<file path="config.mk">
export PLATFORM = asap7
export DESIGN_NAME = mem_port_arbiter
export DESIGN_NICKNAME = d
export VERILOG_FILES = /design/src/rtl/mem_port_arbiter_pkg.sv /design/src/rtl/arb_starve_counter.sv /design/src/rtl/mem_port_arbiter.sv
export SDC_FILE = /design/constraint.sdc
export NUM_CORES = 1
export LEC_CHECK = 0
export ABC_AREA = 1
export BUFFER_PORTS_ARGS = -buffer_cell BUFx4_ASAP7_75t_R
export CORE_AREA = 1 1 8.6 16.2
export CORNER = TC
export CTS_CLUSTER_SIZE = 8
export DETAILED_ROUTE_END_ITERATION = 10
export DIE_AREA = 0 0 9.6 17.2
export PLACE_DENSITY = 0.77
export SYNTH_ARGS = -nofsm -noshare
export SYNTH_HDL_FRONTEND = slang
export SYNTH_SLANG_ARGS = --single-unit
</file>
<file path="constraint.sdc">
# times in ps, capacitances in fF
create_clock -name clk -period 330 [get_ports clk]
set_input_delay 33 -clock clk [delete_from_list [all_inputs] [get_ports clk]]
set_output_delay 33 -clock clk [all_outputs]
set_load 1 [all_outputs]
</file>
<file path="src/rtl/mem_port_arbiter_pkg.sv">
// mem_port_arbiter_pkg: shared state encodings, requester ids and default sizes
package mem_port_arbiter_pkg;
    typedef enum logic [1:0] {
        IDLE    = 2'd0,
        BUSY_IF = 2'd1,
        BUSY_D  = 2'd2,
        RESP    = 2'd3
    } state_t;
    typedef enum logic [1:0] {
        REQ_NONE = 2'd0,
        REQ_IF   = 2'd1,
        REQ_D    = 2'd2
    } req_id_t;
    localparam int DEF_ADDR_W       = 16;
    localparam int DEF_DATA_W       = 16;
    localparam int DEF_STARVE_LIMIT = 4;
endpackage

</file>
<file path="src/rtl/arb_starve_counter.sv">
// arb_starve_counter: saturating count of data grants taken while a fetch waits
module arb_starve_counter #(
    parameter int LIMIT = 4
) (
    input  logic clk,
    input  logic rst,
    input  logic inc,
    input  logic clr,
    output logic at_limit
);
    localparam int W = $clog2(LIMIT + 1);
    logic [W-1:0] cnt;
    assign at_limit = cnt == W'(LIMIT);
    always_ff @(posedge clk or negedge rst)
        if (!rst) cnt <= '0;
        else if (clr) cnt <= '0;
        else if (inc && !at_limit) cnt <= cnt + W'(1);
endmodule

</file>
<file path="src/rtl/mem_port_arbiter.sv">
// mem_port_arbiter: shares one memory port between fetch and data paths,
// data first, with fetch forced after STARVE_LIMIT consecutive data grants.
module mem_port_arbiter
    import mem_port_arbiter_pkg::*;
#(
    parameter int ADDR_W       = DEF_ADDR_W,
    parameter int DATA_W       = DEF_DATA_W,
    parameter int STARVE_LIMIT = DEF_STARVE_LIMIT
) (
    input  logic              clk,
    input  logic              rst,
    input  logic              if_req,
    input  logic [ADDR_W-1:0] if_addr,
    output logic              if_gnt,
    output logic [DATA_W-1:0] if_rdata,
    output logic              if_valid,
    output logic              if_stall,
    input  logic              d_req,
    input  logic              d_we,
    input  logic [ADDR_W-1:0] d_addr,
    input  logic [DATA_W-1:0] d_wdata,
    output logic              d_gnt,
    output logic [DATA_W-1:0] d_rdata,
    output logic              d_valid,
    output logic              mem_en,
    output logic              mem_we,
    output logic [ADDR_W-1:0] mem_addr,
    output logic [DATA_W-1:0] mem_wdata,
    input  logic [DATA_W-1:0] mem_rdata,
    input  logic              mem_ready
);
    state_t state, next;
    logic arb, busy, done, pick_d, pick_if, at_limit;

    assign arb     = state == IDLE || state == RESP;
    assign busy    = state == BUSY_IF || state == BUSY_D;
    assign done    = busy && mem_ready;
    assign pick_d  = arb && d_req && !(if_req && at_limit);
    assign pick_if = arb && if_req && !pick_d;
    assign if_stall = if_req & ~if_valid;

    arb_starve_counter #(.LIMIT(STARVE_LIMIT)) u_starve (
        .clk(clk),
        .rst(rst),
        .inc(pick_d && if_req),
        .clr(arb && (pick_if || !if_req)),
        .at_limit(at_limit)
    );

    always_ff @(posedge clk or negedge rst)
        if (!rst) state <= IDLE;
        else state <= next;

    always_comb begin
        next = state;
        if (arb) next = pick_d ? BUSY_D : pick_if ? BUSY_IF : IDLE;
        else if (done) next = RESP;
    end

    always_ff @(posedge clk or negedge rst)
        if (!rst) begin
            if_gnt    <= 1'b0;
            d_gnt     <= 1'b0;
            if_valid  <= 1'b0;
            d_valid   <= 1'b0;
            mem_en    <= 1'b0;
            mem_we    <= 1'b0;
            mem_addr  <= '0;
            mem_wdata <= '0;
            if_rdata  <= '0;
            d_rdata   <= '0;
        end else begin
            if_gnt   <= pick_if;
            d_gnt    <= pick_d;
            if_valid <= done && state == BUSY_IF;
            d_valid  <= done && state == BUSY_D;
            if (pick_d || pick_if) begin
                mem_en   <= 1'b1;
                mem_we   <= pick_d && d_we;
                mem_addr <= pick_d ? d_addr : if_addr;
                if (pick_d) mem_wdata <= d_wdata;
            end else if (done) begin
                mem_en <= 1'b0;
                mem_we <= 1'b0;
            end
            // stores leave the load-data register untouched
            if (done && state == BUSY_IF) if_rdata <= mem_rdata;
            if (done && state == BUSY_D && !mem_we) d_rdata <= mem_rdata;
        end
endmodule
</file>
=== Word level (Yosys, flattened, before mapping) ===
Cells that the tools add are included.

* Register bits after elaboration: 75
* Output and inout bits: 71
* Word-level logic and storage cells: 56

* $add $sub $neg: 1
* Eq/ne operators: 4
* Muxes and demuxes: 10
* Bitwise operators: 2
* Reductions and logical operators: 27

{| class="wikitable"
|+ Operators by type and width
! cell !! number
|-
| 2-to-1 mux 16 bit || 1
|-
| logical AND 1 bit || 13
|-
| 2-to-1 mux 2 bit || 3
|-
| 2-to-1 mux 3 bit || 2
|-
| nonzero test 2 bit || 3
|-
| zero test 1 bit || 5
|-
| == test 2 bit, second input constant || 2
|-
| logical OR 1 bit || 4
|-
| 2-to-1 mux 1 bit || 4
|-
| adder 3 x 1 -> 3 bit, second input constant || 1
|-
| == test 3 bit, second input constant || 1
|-
| == test 2 x 1 -> 1 bit, second input constant || 1
|-
| zero test 2 bit || 1
|-
| AND reduction 2 bit || 1
|-
| bitwise AND 1 bit || 1
|-
| inverter 1 bit || 1
|}

=== Longest topological paths before layout ===
Gate-level depths: netlist of the first run.

* Depth after elaboration: 9
* Mapped depth: 8
* Mapped depth without buffers: 7

=== Hierarchy ===
A second synthesis of the first run with hierarchy kept.

* Cell total of the unflattened synthesis: 462
* Area, all modules: 60.288 um^2

{| class="wikitable"
|+ Modules (own cells, without submodules)
! module !! instances !! cells an instance !! area each (um^2) !! seq. area each (um^2)
|-
| mem_port_arbiter || 1 || 442 || 57.460 || 27.294
|-
| arb_starve_counter || 1 || 20 || 2.829 || 1.137
|}

=== Worst setup path before layout of the first run ===
Ideal clock, no wire load.

* Path kind: flip-flop to flip-flop
* From: reg state[1]
* To: reg mem_addr[0]
* Arrival: 229.7 ps
* Setup slack: 76.3 ps
* Stages on the path, launching flop included: 9
* Buffers on the path: 2
* Cell sequence: DFFASRHQNx1 AND2x2 OAI21x1 BUFx6f NOR2x2 BUFx6f NOR2x1 NOR2x1 NAND2x1

* Cells in the longest elaborated chain, start to end: 7

{| class="wikitable"
|+ RTL lines
! element !! RTL line !! text
|-
| from (decl) || mem_port_arbiter.sv:32 || <nowiki>state_t state, next;</nowiki>
|-
| from (signal assigned) || mem_port_arbiter.sv:52 || <nowiki>else state <= next;</nowiki>
|-
| == test 2 bit or zero test 2 bit (tied branches) || mem_port_arbiter.sv:35 || <nowiki>assign arb = state == IDLE || state == RESP;</nowiki>
|-
| logical OR 1 bit * || mem_port_arbiter.sv:35 ||
|-
| logical AND 1 bit (2 in series) || mem_port_arbiter.sv:38 || <nowiki>assign pick_d = arb && d_req && !(if_req && at_limit);</nowiki>
|-
| zero test 1 bit || mem_port_arbiter.sv:39 || <nowiki>assign pick_if = arb && if_req && !pick_d;</nowiki>
|-
| logical AND 1 bit || mem_port_arbiter.sv:39 ||
|-
| logical OR 1 bit || mem_port_arbiter.sv:77 || <nowiki>if (pick_d || pick_if) begin</nowiki>
|-
| to (signal assigned) || mem_port_arbiter.sv:80 || <nowiki>mem_addr <= pick_d ? d_addr : if_addr;</nowiki>
|-
| to (decl) || mem_port_arbiter.sv:27 || <nowiki>output logic [ADDR_W-1:0] mem_addr,</nowiki>
|}

Every way passes the cells marked *; elsewhere a longest branch is shown, timed or not.
A chain may end at the register's enable or synchronous reset.

=== Worst setup path in the final report of the first run ===
* From: reg u_starve.cnt[2]
* To: reg mem_wdata[9]

* Cells in the longest elaborated chain, start to end: 8

{| class="wikitable"
|+ RTL lines
! element !! RTL line !! text
|-
| from (decl) || arb_starve_counter.sv:12 || <nowiki>logic [W-1:0] cnt;</nowiki>
|-
| from (signal assigned) || arb_starve_counter.sv:17 || <nowiki>else if (inc && !at_limit) cnt <= cnt + W'(1);</nowiki>
|-
| == test 3 bit * || arb_starve_counter.sv:13 || <nowiki>assign at_limit = cnt == W'(LIMIT);</nowiki>
|-
| logical AND 1 bit * || mem_port_arbiter.sv:38 ||
|-
| zero test 1 bit * || mem_port_arbiter.sv:38 ||
|-
| logical AND 1 bit * || mem_port_arbiter.sv:38 ||
|-
| zero test 1 bit || mem_port_arbiter.sv:39 ||
|-
| logical AND 1 bit || mem_port_arbiter.sv:39 ||
|-
| logical OR 1 bit || mem_port_arbiter.sv:77 ||
|-
| AND reduction 2 bit (no line) * || -- ||
|-
| to (signal assigned) || mem_port_arbiter.sv:81 || <nowiki>if (pick_d) mem_wdata <= d_wdata;</nowiki>
|-
| to (decl) || mem_port_arbiter.sv:28 || <nowiki>output logic [DATA_W-1:0] mem_wdata,</nowiki>
|}

Marked as above.

==> flow_summary.yaml, run 1 <==
floorplanning:
  initial_utilization: 0.482
  placementRows: 56
  core-area_sq_um: 114
  die_area_sq_um: 165
  die_x_um: 9.60
  io_pins: 141
  die_height_um: 17.2
clock_tree:
  post_cts_resized: 0
  cts_max_level: 3
  insertion_delay_ps: 65
  numCtsBuffers: 9
  numClockSinks: 75
  cts_buffer_depth: 2
  clockRootBuffer: "BUFx4"
  cts_tree: "done"
  clkSlewWorstSetupHoldPaths_ps: 29
finish:
  syn2layout_area_growth_pct: 46.1
  postLayoutCoreUtil: 0.704
  postLayoutCellArea_sq_um: 80.5
  drive_above_1_share: 0.337
  antenna_cells: 0
  stdcell_count: 777
  fin_nets: 730
placement:
  hpwl_um: 865
  placed_area_sq_um: 75.0
  routabilityCongestion: 0.542
  dp_cells: 717
  port_buffers: 140
power:
  p_leak_nw: 54.6
  comb_power_share: 0.544
  ir_drop_mv: 5.33
  switchingPower_mw: 0.601
  intPower_mw: 0.946
  clockPowerShare: 0.117
  pwr-share-seq: 0.339
  netSwitchingFraction: 0.389
  powerDensity_mw_per_mm2: 19200
  fin_total_pwr_mw: 1.55
setup_path:
  slowest_delay_ps: 70
  crit_path_frequent_cell: "NOR2x2"
  end_kind: "register"
  crit_type: "register to register"
  arrival_ps: 329
  crit_chain: "INVx2, NAND2x1, NOR2x2, NOR2x2, BUFx6f, NOR2x1, AO21x1"
  critPathLaunch: "u_starve.cnt[2]$_DFFE_PN0P_"
  cp-start-kind: "register"
  crit_slowest_cell: "DFFASRHQNx1"
  required_ps: 378
  worstPathMaxFanout: 33
  rr_startpoint: "u_starve.cnt[2]$_DFFE_PN0P_"
route:
  drt_iter0_drc: 45
  ant_nets: 0
  vias: 4147
  wl_per_cell_um: 1.49
  dr.pass1.iters: 3
  viasPerCell: 5.34
  drt-total-wl_um: 1150
  drc: 0
global_route:
  use_m3: 0.177
  grt_pass1_wl_um: 1920
  grt_busiest_layer: "M2"
  grt_usage: 0.0900
  grt_overflow: 0
  gr-usage-m4: 0.0470
  grt_use_m2: 0.189
  grt_pass1_vias: 4232
  grt_max_degree: 76
yosys:
  syn_inst: 402
  synth.largest_area_cell: "DFFASRHQNx1"
  syn_area_sq_um: 55.1
  synth_area_leaders: "DFFASRHQNx1 (52%), AO21x1 (8.4%), NOR2x1 (7.8%), INVx1 (7.4%), NAND2x1 (4.4%)"
  avgSynthCellArea_sq_um: 0.137
  netlist.area_leader.share: 0.516
  synth_most_common_cell: "INVx1"
  ys_warn_count: 1
  synthArstFlopShare: 1.00
  synth-seq-area-share: 0.516
  ys_types: 24
  synth-main-ff-cell: "DFFASRHQNx1"
  ys_seq_elements: 75
  synth_top_cells_by_count: "INVx1 (93), DFFASRHQNx1 (75), AO21x1 (53), NOR2x1 (49), NAND2x1 (28)"
status:
  status: "completed"
timing:
  setup_viol: 0
  period_minus_slack_ps: 281
  worst_pin_slew_ps: 202
  grt_setup_unrepaired: "false"
  setup_tns_ps: 0
  fin_crit_sh: 0.852
  fin_worst_skew_ps: 5.29
  maxSlewViolCount: 0
  max_slew_margin: 0.367
  hold_viol: 0
  max_freq_ghz: 3.56
flow_run:
  max-cap-violations: 0
hold_path:
  hold_path_class: "input pin to asynchronous set/reset pin"
placed cells by master (no fill, tap or decap), drive strengths merged:
cell	n
OR2	1
AO21	53
AND4	1
NOR3	8
AND3	27
NOR2	51
OA21	1
TIEHI	75
OAI21	12
AND2	5
NAND2	29
CKINVDC	3
AOI21	13
BUF	204
NAND3	7
DFFASRHQN	75
XNOR2	1
XOR2	1
INV	98
metal layers:
| metal | routed length [um] | vias up |
|---|---|---|
| M7 | 0 | - |
| M6 | 0 | 0 |
| M4 | 152 | 63 |
| M1 | - | 1656 |
| M3 | 553 | 261 |
| M2 | 393 | 2167 |
| M5 | 55 | 0 |
repair_timing:
| action | 4_1_cts | 5_1_grt |
|---|---|---|
| setup buffers | 0 | 0 |
| hold buffers | 44 | 0 |
| hold endpoints to repair | 53 | 0 |
critical path: cells and delay by family (launching register included):
| family | cells | cell delay (ps) |
|---|---|---|
| AND/OR/NAND/NOR | 4 | 104 |
| flip-flops | 1 | 70 |
| buffers and inverters | 2 | 59 |
| AO/OA/AOI/OAI | 1 | 19 |
through the flow:
step | hold slack (ps) | worst slack, ps
after floorplan | 11.8 | 76.3
after global placement | 64.8 | 60.8
after detailed placement | 65.1 | 56.3
after CTS | 6.56 | 51.3
after global routing | 3.52 | 38.5
final | 3.28 | 48.9
area by class of cell:
type / instances / area, sq um
Clock inverter: 7 / 1.44
Tap cell: 112 / 3.27
Inverter: 94 / 4.13
Tie cell: 75 / 3.28
Timing Repair Buffer: 195 / 18.5
Multi-Input combinational cell: 210 / 20.5
Sequential cell: 75 / 28.4
Fill cell: 632 / 33.8
Clock buffer: 9 / 0.919
power by group through the flow:
| stage | combinational, mW | clock (mW) | sequential (mW) |
|---|---|---|---|
| CTS | 0.852 | 0.184 | 0.525 |
| detailed placement | 0.840 | 0 | 0.532 |
| floorplan | 0.568 | 0 | 0.522 |
| global route | 0.889 | 0.192 | 0.532 |
| finish | 0.841 | 0.181 | 0.524 |
| global placement | 0.832 | 0 | 0.531 |
cells by family (layout without fill, tap and decap cells):
family	count (synthesis)	count (layout)	synth area share
AO/OA/AOI/OAI	79	79	0.139
XOR/XNOR	2	2	0.00582
buffers and inverters	116	305	0.111
flip-flops	75	75	0.516
other	1	75	0.000793
AND/OR/NAND/NOR	129	129	0.228
state kept, by name, summed over array words and instances, names as in the netlist, 2 cells and up:
name	flops
d_rdata	16
u_starve.cnt	3
if_rdata	16
mem_addr	16
mem_wdata	16
state	2
final timing paths:
kind	to	slack (ps)	cells past startpoint
max	mem_wdata[9]$_DFFE_PN0P_	49	7
min	mem_addr[6]$_DFFE_PN0P_	3	2
min reg2reg	u_starve.cnt[0]$_DFFE_PN0P_	63	1
max reg2reg	mem_wdata[9]$_DFFE_PN0P_	49	7
min in group clk	mem_wdata[8]$_DFFE_PN0P_	8	3
max in group asynchronous	if_rdata[14]$_DFFE_PN0P_	263	2
Note: power is estimated with default switching activity, not from simulation.
==> run 2, diff against run 1 <==
--- a/config.mk
+++ b/config.mk
@@ -5,14 +5,14 @@
 export SDC_FILE = /design/constraint.sdc
 export NUM_CORES = 1
 export LEC_CHECK = 0
-export ABC_AREA = 1
 export BUFFER_PORTS_ARGS = -buffer_cell BUFx4_ASAP7_75t_R
-export CORE_AREA = 1 1 8.6 16.2
+export CORE_AREA = 1 1 8.4 15.9
 export CORNER = TC
 export CTS_CLUSTER_SIZE = 8
 export DETAILED_ROUTE_END_ITERATION = 10
-export DIE_AREA = 0 0 9.6 17.2
-export PLACE_DENSITY = 0.77
+export DIE_AREA = 0 0 9.4 16.9
+export GPL_TIMING_DRIVEN = 0
+export PLACE_DENSITY = 0.78
 export SYNTH_ARGS = -nofsm -noshare
 export SYNTH_HDL_FRONTEND = slang
 export SYNTH_SLANG_ARGS = --single-unit
==> run 2 against run 1 <==
Global-route usage rose by 0.68 points. Total power down 1.5%. Register-to-register slack gained 19 ps. Combinational power fell by 4.8%. Via count shrank 4.4%. First-iteration DRC count down 24%. Core utilization is 0.99 points higher. Area after synthesis is 4.6% lower. Highest routed layer unchanged.
==> flow_summary.yaml, run 2 <==
setup_path:
  arrival_ps: 307
  rr_startpoint: "u_starve.cnt[0]$_DFFE_PN0P_"
  cp-start-kind: "register"
  r2r_cells: 5
  ff2ff_setup_slack_ps: 68
  required_ps: 375
  crit_type: "register to register"
  critPathLaunch: "u_starve.cnt[0]$_DFFE_PN0P_"
  r2r_end: "mem_wdata[14]$_DFFE_PN0P_"
  end_kind: "register"
  worstPathMaxFanout: 10
clock_tree:
  cts_buffer_depth: 2
  numCtsBuffers: 9
  cts_max_level: 3
  clockRootBuffer: "BUFx4"
  clkSlewWorstSetupHoldPaths_ps: 23
  numClockSinks: 75
  insertion_delay_ps: 63
  cts_tree: "done"
  post_cts_resized: 0
  postCtsSetupRepairBufs: 0
  holdBufCountCts: 19
route:
  m3_length_um: 658
  wl_m2_um: 343
  drc: 0
  ant_nets: 0
  viasPerCell: 5.46
  drt_iter0_drc: 34
  drt-total-wl_um: 1200
  vias: 3965
  dr_wl_m4_um: 116
  dr.pass1.iters: 4
  wl_per_cell_um: 1.65
  routed.top_layer: "M5"
placement:
  hpwl_um: 961
  port_buffers: 139
  routabilityCongestion: 0.560
  dp_cells: 690
timing:
  grt_setup_unrepaired: "false"
  period_minus_slack_ps: 262
  worst_pin_slew_ps: 184
  hold_viol: 0
  fin_crit_sh: 0.794
  max_freq_ghz: 3.82
  max_slew_margin: 0.425
  maxSlewViolCount: 0
  setup_tns_ps: 0
  hold_slack_ps: 4.89
  fin_worst_skew_ps: 4.17
  setup_viol: 0
yosys:
  netlist.area_leader.share: 0.540
  synth-xor-area-share: 0.00942
  synth_top_cells_by_count: "INVx1 (108), DFFASRHQNx1 (75), AO21x1 (53), NOR2x1 (32), AND3x1 (19)"
  ys_warn_count: 1
  synthAdderAreaFrac: 0
  avgSynthCellArea_sq_um: 0.143
  synth-main-ff-cell: "DFFASRHQNx1"
  synthArstFlopShare: 1.00
  synthSimpleGateAreaFrac: 0.112
  synth_most_common_cell: "INVx1"
  synth_comb_area_leader: "compound AO/OA/AOI/OAI gates"
  ys_seq_elements: 75
  synth_area_leaders: "DFFASRHQNx1 (54%), INVx1 (9.0%), AO21x1 (8.8%), NOR2x1 (5.3%), AOI22x1 (4.7%)"
  syn_inst: 369
  syn_area_sq_um: 52.6
  ys_types: 27
  synth-seq-area-share: 0.540
  synth_compound_area_frac: 0.198
  synth.largest_area_cell: "DFFASRHQNx1"
hold_path:
  hp-start: "mem_ready"
  min_path_cells: 3
  hold_path_class: "input pin to register"
  whs_endpoint: "mem_en$_DFFE_PN0P_"
power:
  fin_total_pwr_mw: 1.52
  ir_drop_mv: 5.28
  powerDensity_mw_per_mm2: 19900
  p_leak_nw: 53.3
finish:
  antenna_cells: 0
  drive_above_1_share: 0.356
  syn2layout_area_growth_pct: 45.4
  stdcell_count: 726
  seq_area_sq_um: 28.4
  nFillCells: 571
  final_common_cell: "BUFx4"
  layout_common_cells: "BUFx4 (148), INVx1 (108), DFFASRHQNx1 (75), TIEHIx1 (75), AO21x1 (53)"
  fin_nets: 683
  multi_input_area_sq_um: 16.8
status:
  status: "completed"
global_route:
  grt_pass1_vias: 4125
  grt_overflow: 0
  grt_usage: 0.0969
  grt_pass1_wl_um: 1940
  grt_max_degree: 76
floorplanning:
  io_pins: 141
  die_height_um: 16.9
  placementRows: 54
  initial_utilization: 0.491
  die_x_um: 9.40
  core-area_sq_um: 107
  die_area_sq_um: 159
flow_run:
  max-cap-violations: 0
[run 2: cells by family (layout without fill, tap and decap cells)]
family                 after synthesis  after routing
buffers and inverters              130            305
AO/OA/AOI/OAI                       95             95
flip-flops                          75             75
AND/OR/NAND/NOR                     65             65
XOR/XNOR                             3              3
other                                1             75
[run 2: final cells by class]
class / count / share of cell area
clock inverter: 3 / 0.00305
timing repair buffer: 159 / 0.205
buffer: 21 / 0.0332
clock buffer: 13 / 0.0212
inverter: 109 / 0.0625
tap: 108 / 0.0412
multi-input combinational: 163 / 0.220
tie: 75 / 0.0429
sequential: 75 / 0.372
[run 2: worst max-delay path: stages (launching register included)]
cell         delay [ps]
DFFASRHQNx1          79
INVx1                30
OA31x2               50
BUFx2                39
AND3x1               28
AO21x1               16
[run 2: worst max-delay path by stage]
stage                                     end  slack [ps]  cells after the start
floorplan             mem_addr[0]$_DFFE_PN0P_          90                      6
global placement     mem_addr[10]$_DFFE_PN0P_          77                      5
detailed placement  mem_wdata[14]$_DFFE_PN0P_          73                      5
CTS                 mem_wdata[14]$_DFFE_PN0P_          67                      5
global route        mem_wdata[14]$_DFFE_PN0P_          60                      5
finish              mem_wdata[14]$_DFFE_PN0P_          68                      5
[run 2: routing by layer]
layer / vias up / GRT usage
M1: 1554 / -
M2: 2064 / 0.164
M3: 258 / 0.220
M4: 89 / 0.0420
M5: 0 / 0.0444
M6: 0 / 0
M7: - / 0
[run 2: per-stage QoR]
stage	worst slack [ps]	util	area (sq um)
after global placement	76.8	0.683	73.2
final	67.9	0.714	76.5
after floorplan	90.1	-	55.8
after global routing	60.0	0.714	76.5
after CTS	66.8	0.714	76.4
after detailed placement	72.6	0.683	73.2
[run 2: power by group]
part	total, mW	leakage (nW)	internal, mW	switching (mW)
Combinational	0.801	38.0	0.446	0.355
Sequential	0.538	13.0	0.452	0.0868
Clock	0.184	2.29	0.0930	0.0914
Total	1.52	53.3	0.991	0.533
==> run 3, diff against run 2 <==
==> constraint.sdc (replaced) <==
# times in ps, capacitances in fF
create_clock -name clk -period 260 [get_ports clk]
set_input_delay 26 -clock clk [delete_from_list [all_inputs] [get_ports clk]]
set_output_delay 26 -clock clk [all_outputs]
set_load 1 [all_outputs]
==> run 3 against run 2 <==
Cell count up 3.3%. Worst setup slack worse by 59 ps. Clock power up 27%. Global-route usage up 0.12 points. Non-clock buffer count up 24. Hold slack worse by 0.44 ps. Wire length up 2.4%. Core utilization up 1.7 points. Critical path depth unchanged. Maximum frequency up 4.2%. Clock skew about the same. Clock-buffer cell count unchanged.
==> flow_summary.yaml, run 3 (synthesized netlist as in run 2, its figures left out) <==
global_route:
  grt_usage: 0.0981
  grt_use_m2: 0.163
  gr-usage-m4: 0.0440
  grt_pass1_vias: 4233
  grt_overflow: 0
  grt_max_degree: 76
  grt_busiest_layer: "M3"
  use_m3: 0.224
  grt_pass1_wl_um: 1960
finish:
  syn2layout_area_growth_pct: 48.9
  nFillCells: 555
  final_common_cell: "BUFx4"
  drive_above_1_share: 0.380
  antenna_cells: 0
  layout_common_cells: "BUFx4 (148), INVx1 (108), DFFASRHQNx1 (75), TIEHIx1 (75), AO21x1 (53)"
  seq_area_sq_um: 28.4
  multi_input_area_sq_um: 16.8
  stdcell_count: 750
  fin_nets: 707
route:
  vias: 4088
  drc: 0
  dr.pass1.iters: 4
  drt-total-wl_um: 1230
  viasPerCell: 5.45
  wl_m2_um: 337
  drt_iter0_drc: 40
  ant_nets: 0
  dr_wl_m4_um: 136
  wl_per_cell_um: 1.64
  m3_length_um: 673
timing:
  max_freq_ghz: 3.98
  setup_viol: 0
  fin_crit_sh: 0.967
  maxSlewViolCount: 0
  fin_worst_skew_ps: 4.16
  grt_setup_unrepaired: "false"
  worst_pin_slew_ps: 186
  period_minus_slack_ps: 252
  hold_viol: 0
  worst_slack_ps: 8.45
  max_slew_margin: 0.418
  setup_tns_ps: 0
setup_path:
  required_ps: 317
  rr_startpoint: "state[1]$_DFFE_PN0P_"
  crit_chain: "INVx1, AND4x2, BUFx3, NOR2x1, AO21x1"
  crit_end: "d_rdata[6]$_DFFE_PN0P_"
  cp-start-kind: "register"
  crit_slowest_cell: "DFFASRHQNx1"
  end_kind: "register"
  slowest_delay_ps: 83
  worstPathMaxFanout: 10
  r2r_cells: 5
  ff2ff_setup_slack_ps: 8
  r2r_end: "d_rdata[6]$_DFFE_PN0P_"
  crit_type: "register to register"
  critPathLaunch: "state[1]$_DFFE_PN0P_"
  arrival_ps: 309
hold_path:
  hp-start: "d_we"
  hold_path_class: "input pin to register"
power:
  ir_drop_mv: 6.71
  p_leak_nw: 55.3
  powerDensity_mw_per_mm2: 25000
clock_tree:
  cts_buffer_depth: 2
  clkSlewWorstSetupHoldPaths_ps: 23
  insertion_delay_ps: 62
  post_cts_resized: 0
  cts_max_level: 3
  cts_tree: "done"
  numCtsBuffers: 9
  numClockSinks: 75
  clockRootBuffer: "BUFx4"
floorplanning:
  initial_utilization: 0.491
  io_pins: 141
  placementRows: 54
  core-area_sq_um: 107
  die_area_sq_um: 159
  die_x_um: 9.40
  die_height_um: 16.9
flow_run:
  max-cap-violations: 0
placement:
  pre_cts_slack_ps: 2.61
  port_buffers: 139
  routabilityCongestion: 0.560
  dp_cells: 690
  hpwl_um: 961
status:
  status: "completed"
[run 3: changes by cell type in the layout (fill, tap and decap cells not counted)]
cell,previous run,this run
BUFx3,8,14
BUFx2,24,42
[run 3: worst min path at each step]
| stage | cells past startpoint | slack [ps] | endpoint |
|---|---|---|---|
| floorplan | 0 | 5 | d_gnt$_DFF_PN0_ |
| global placement | 2 | 51 | mem_en$_DFFE_PN0P_ |
| detailed placement | 2 | 52 | mem_en$_DFFE_PN0P_ |
| CTS | 3 | 0.4 | mem_wdata[4]$_DFFE_PN0P_ |
| global route | 3 | 1 | mem_we$_DFFE_PN0P_ |
| finish | 3 | 4 | mem_we$_DFFE_PN0P_ |
[run 3: critical path, delay by kind of cell, from the launching register on]
kind	cells	cell delay [ps]
AO/OA/AOI/OAI	1	24
buffers and inverters	2	69
flip-flops	1	83
AND/OR/NAND/NOR	2	66
[run 3: layout make-up]
class	instances	area share
flip-flops and latches	75	0.363
repair buffers	183	0.223
multi-input cells	163	0.215
inverters	109	0.0611
tie cells	75	0.0419
well taps	108	0.0402
plain buffers	21	0.0324
clock buffers	13	0.0207
clock inverters	3	0.00298
[run 3: layer usage]
metal / up-vias / share of wire
M2: 2121 / 0.27
M5: 0 / 0.066
M7: - / 0
M4: 91 / 0.11
M6: 0 / 0
M1: 1602 / -
M3: 274 / 0.55
[run 3: through the flow]
step	total power [mW]	hold slack [ps]	utilization	cell area, sq um
global placement	1.69	50.7	0.683	73.2
finish	1.96	4.45	0.731	78.3
floorplan	1.32	4.84	-	55.8
detailed placement	1.71	51.5	0.683	73.2
CTS	1.95	0.370	0.726	77.7
global route	2.03	1.35	0.731	78.3
[run 3: repair_timing]
item / 4_1_cts / 5_1_grt
pin swaps: 0 / 2
setup buffers: 1 / 5
hold endpoints to repair: 82 / 2
setup endpoints to repair: 4 / 16
hold buffers: 36 / 2
[run 3: where the power goes]
part / total [mW] / leakage (nW) / switching (mW) / internal, mW
Sequential: 0.682 / 13.0 / 0.108 / 0.573
Clock: 0.234 / 2.29 / 0.115 / 0.118
Combinational: 1.04 / 40.0 / 0.459 / 0.585
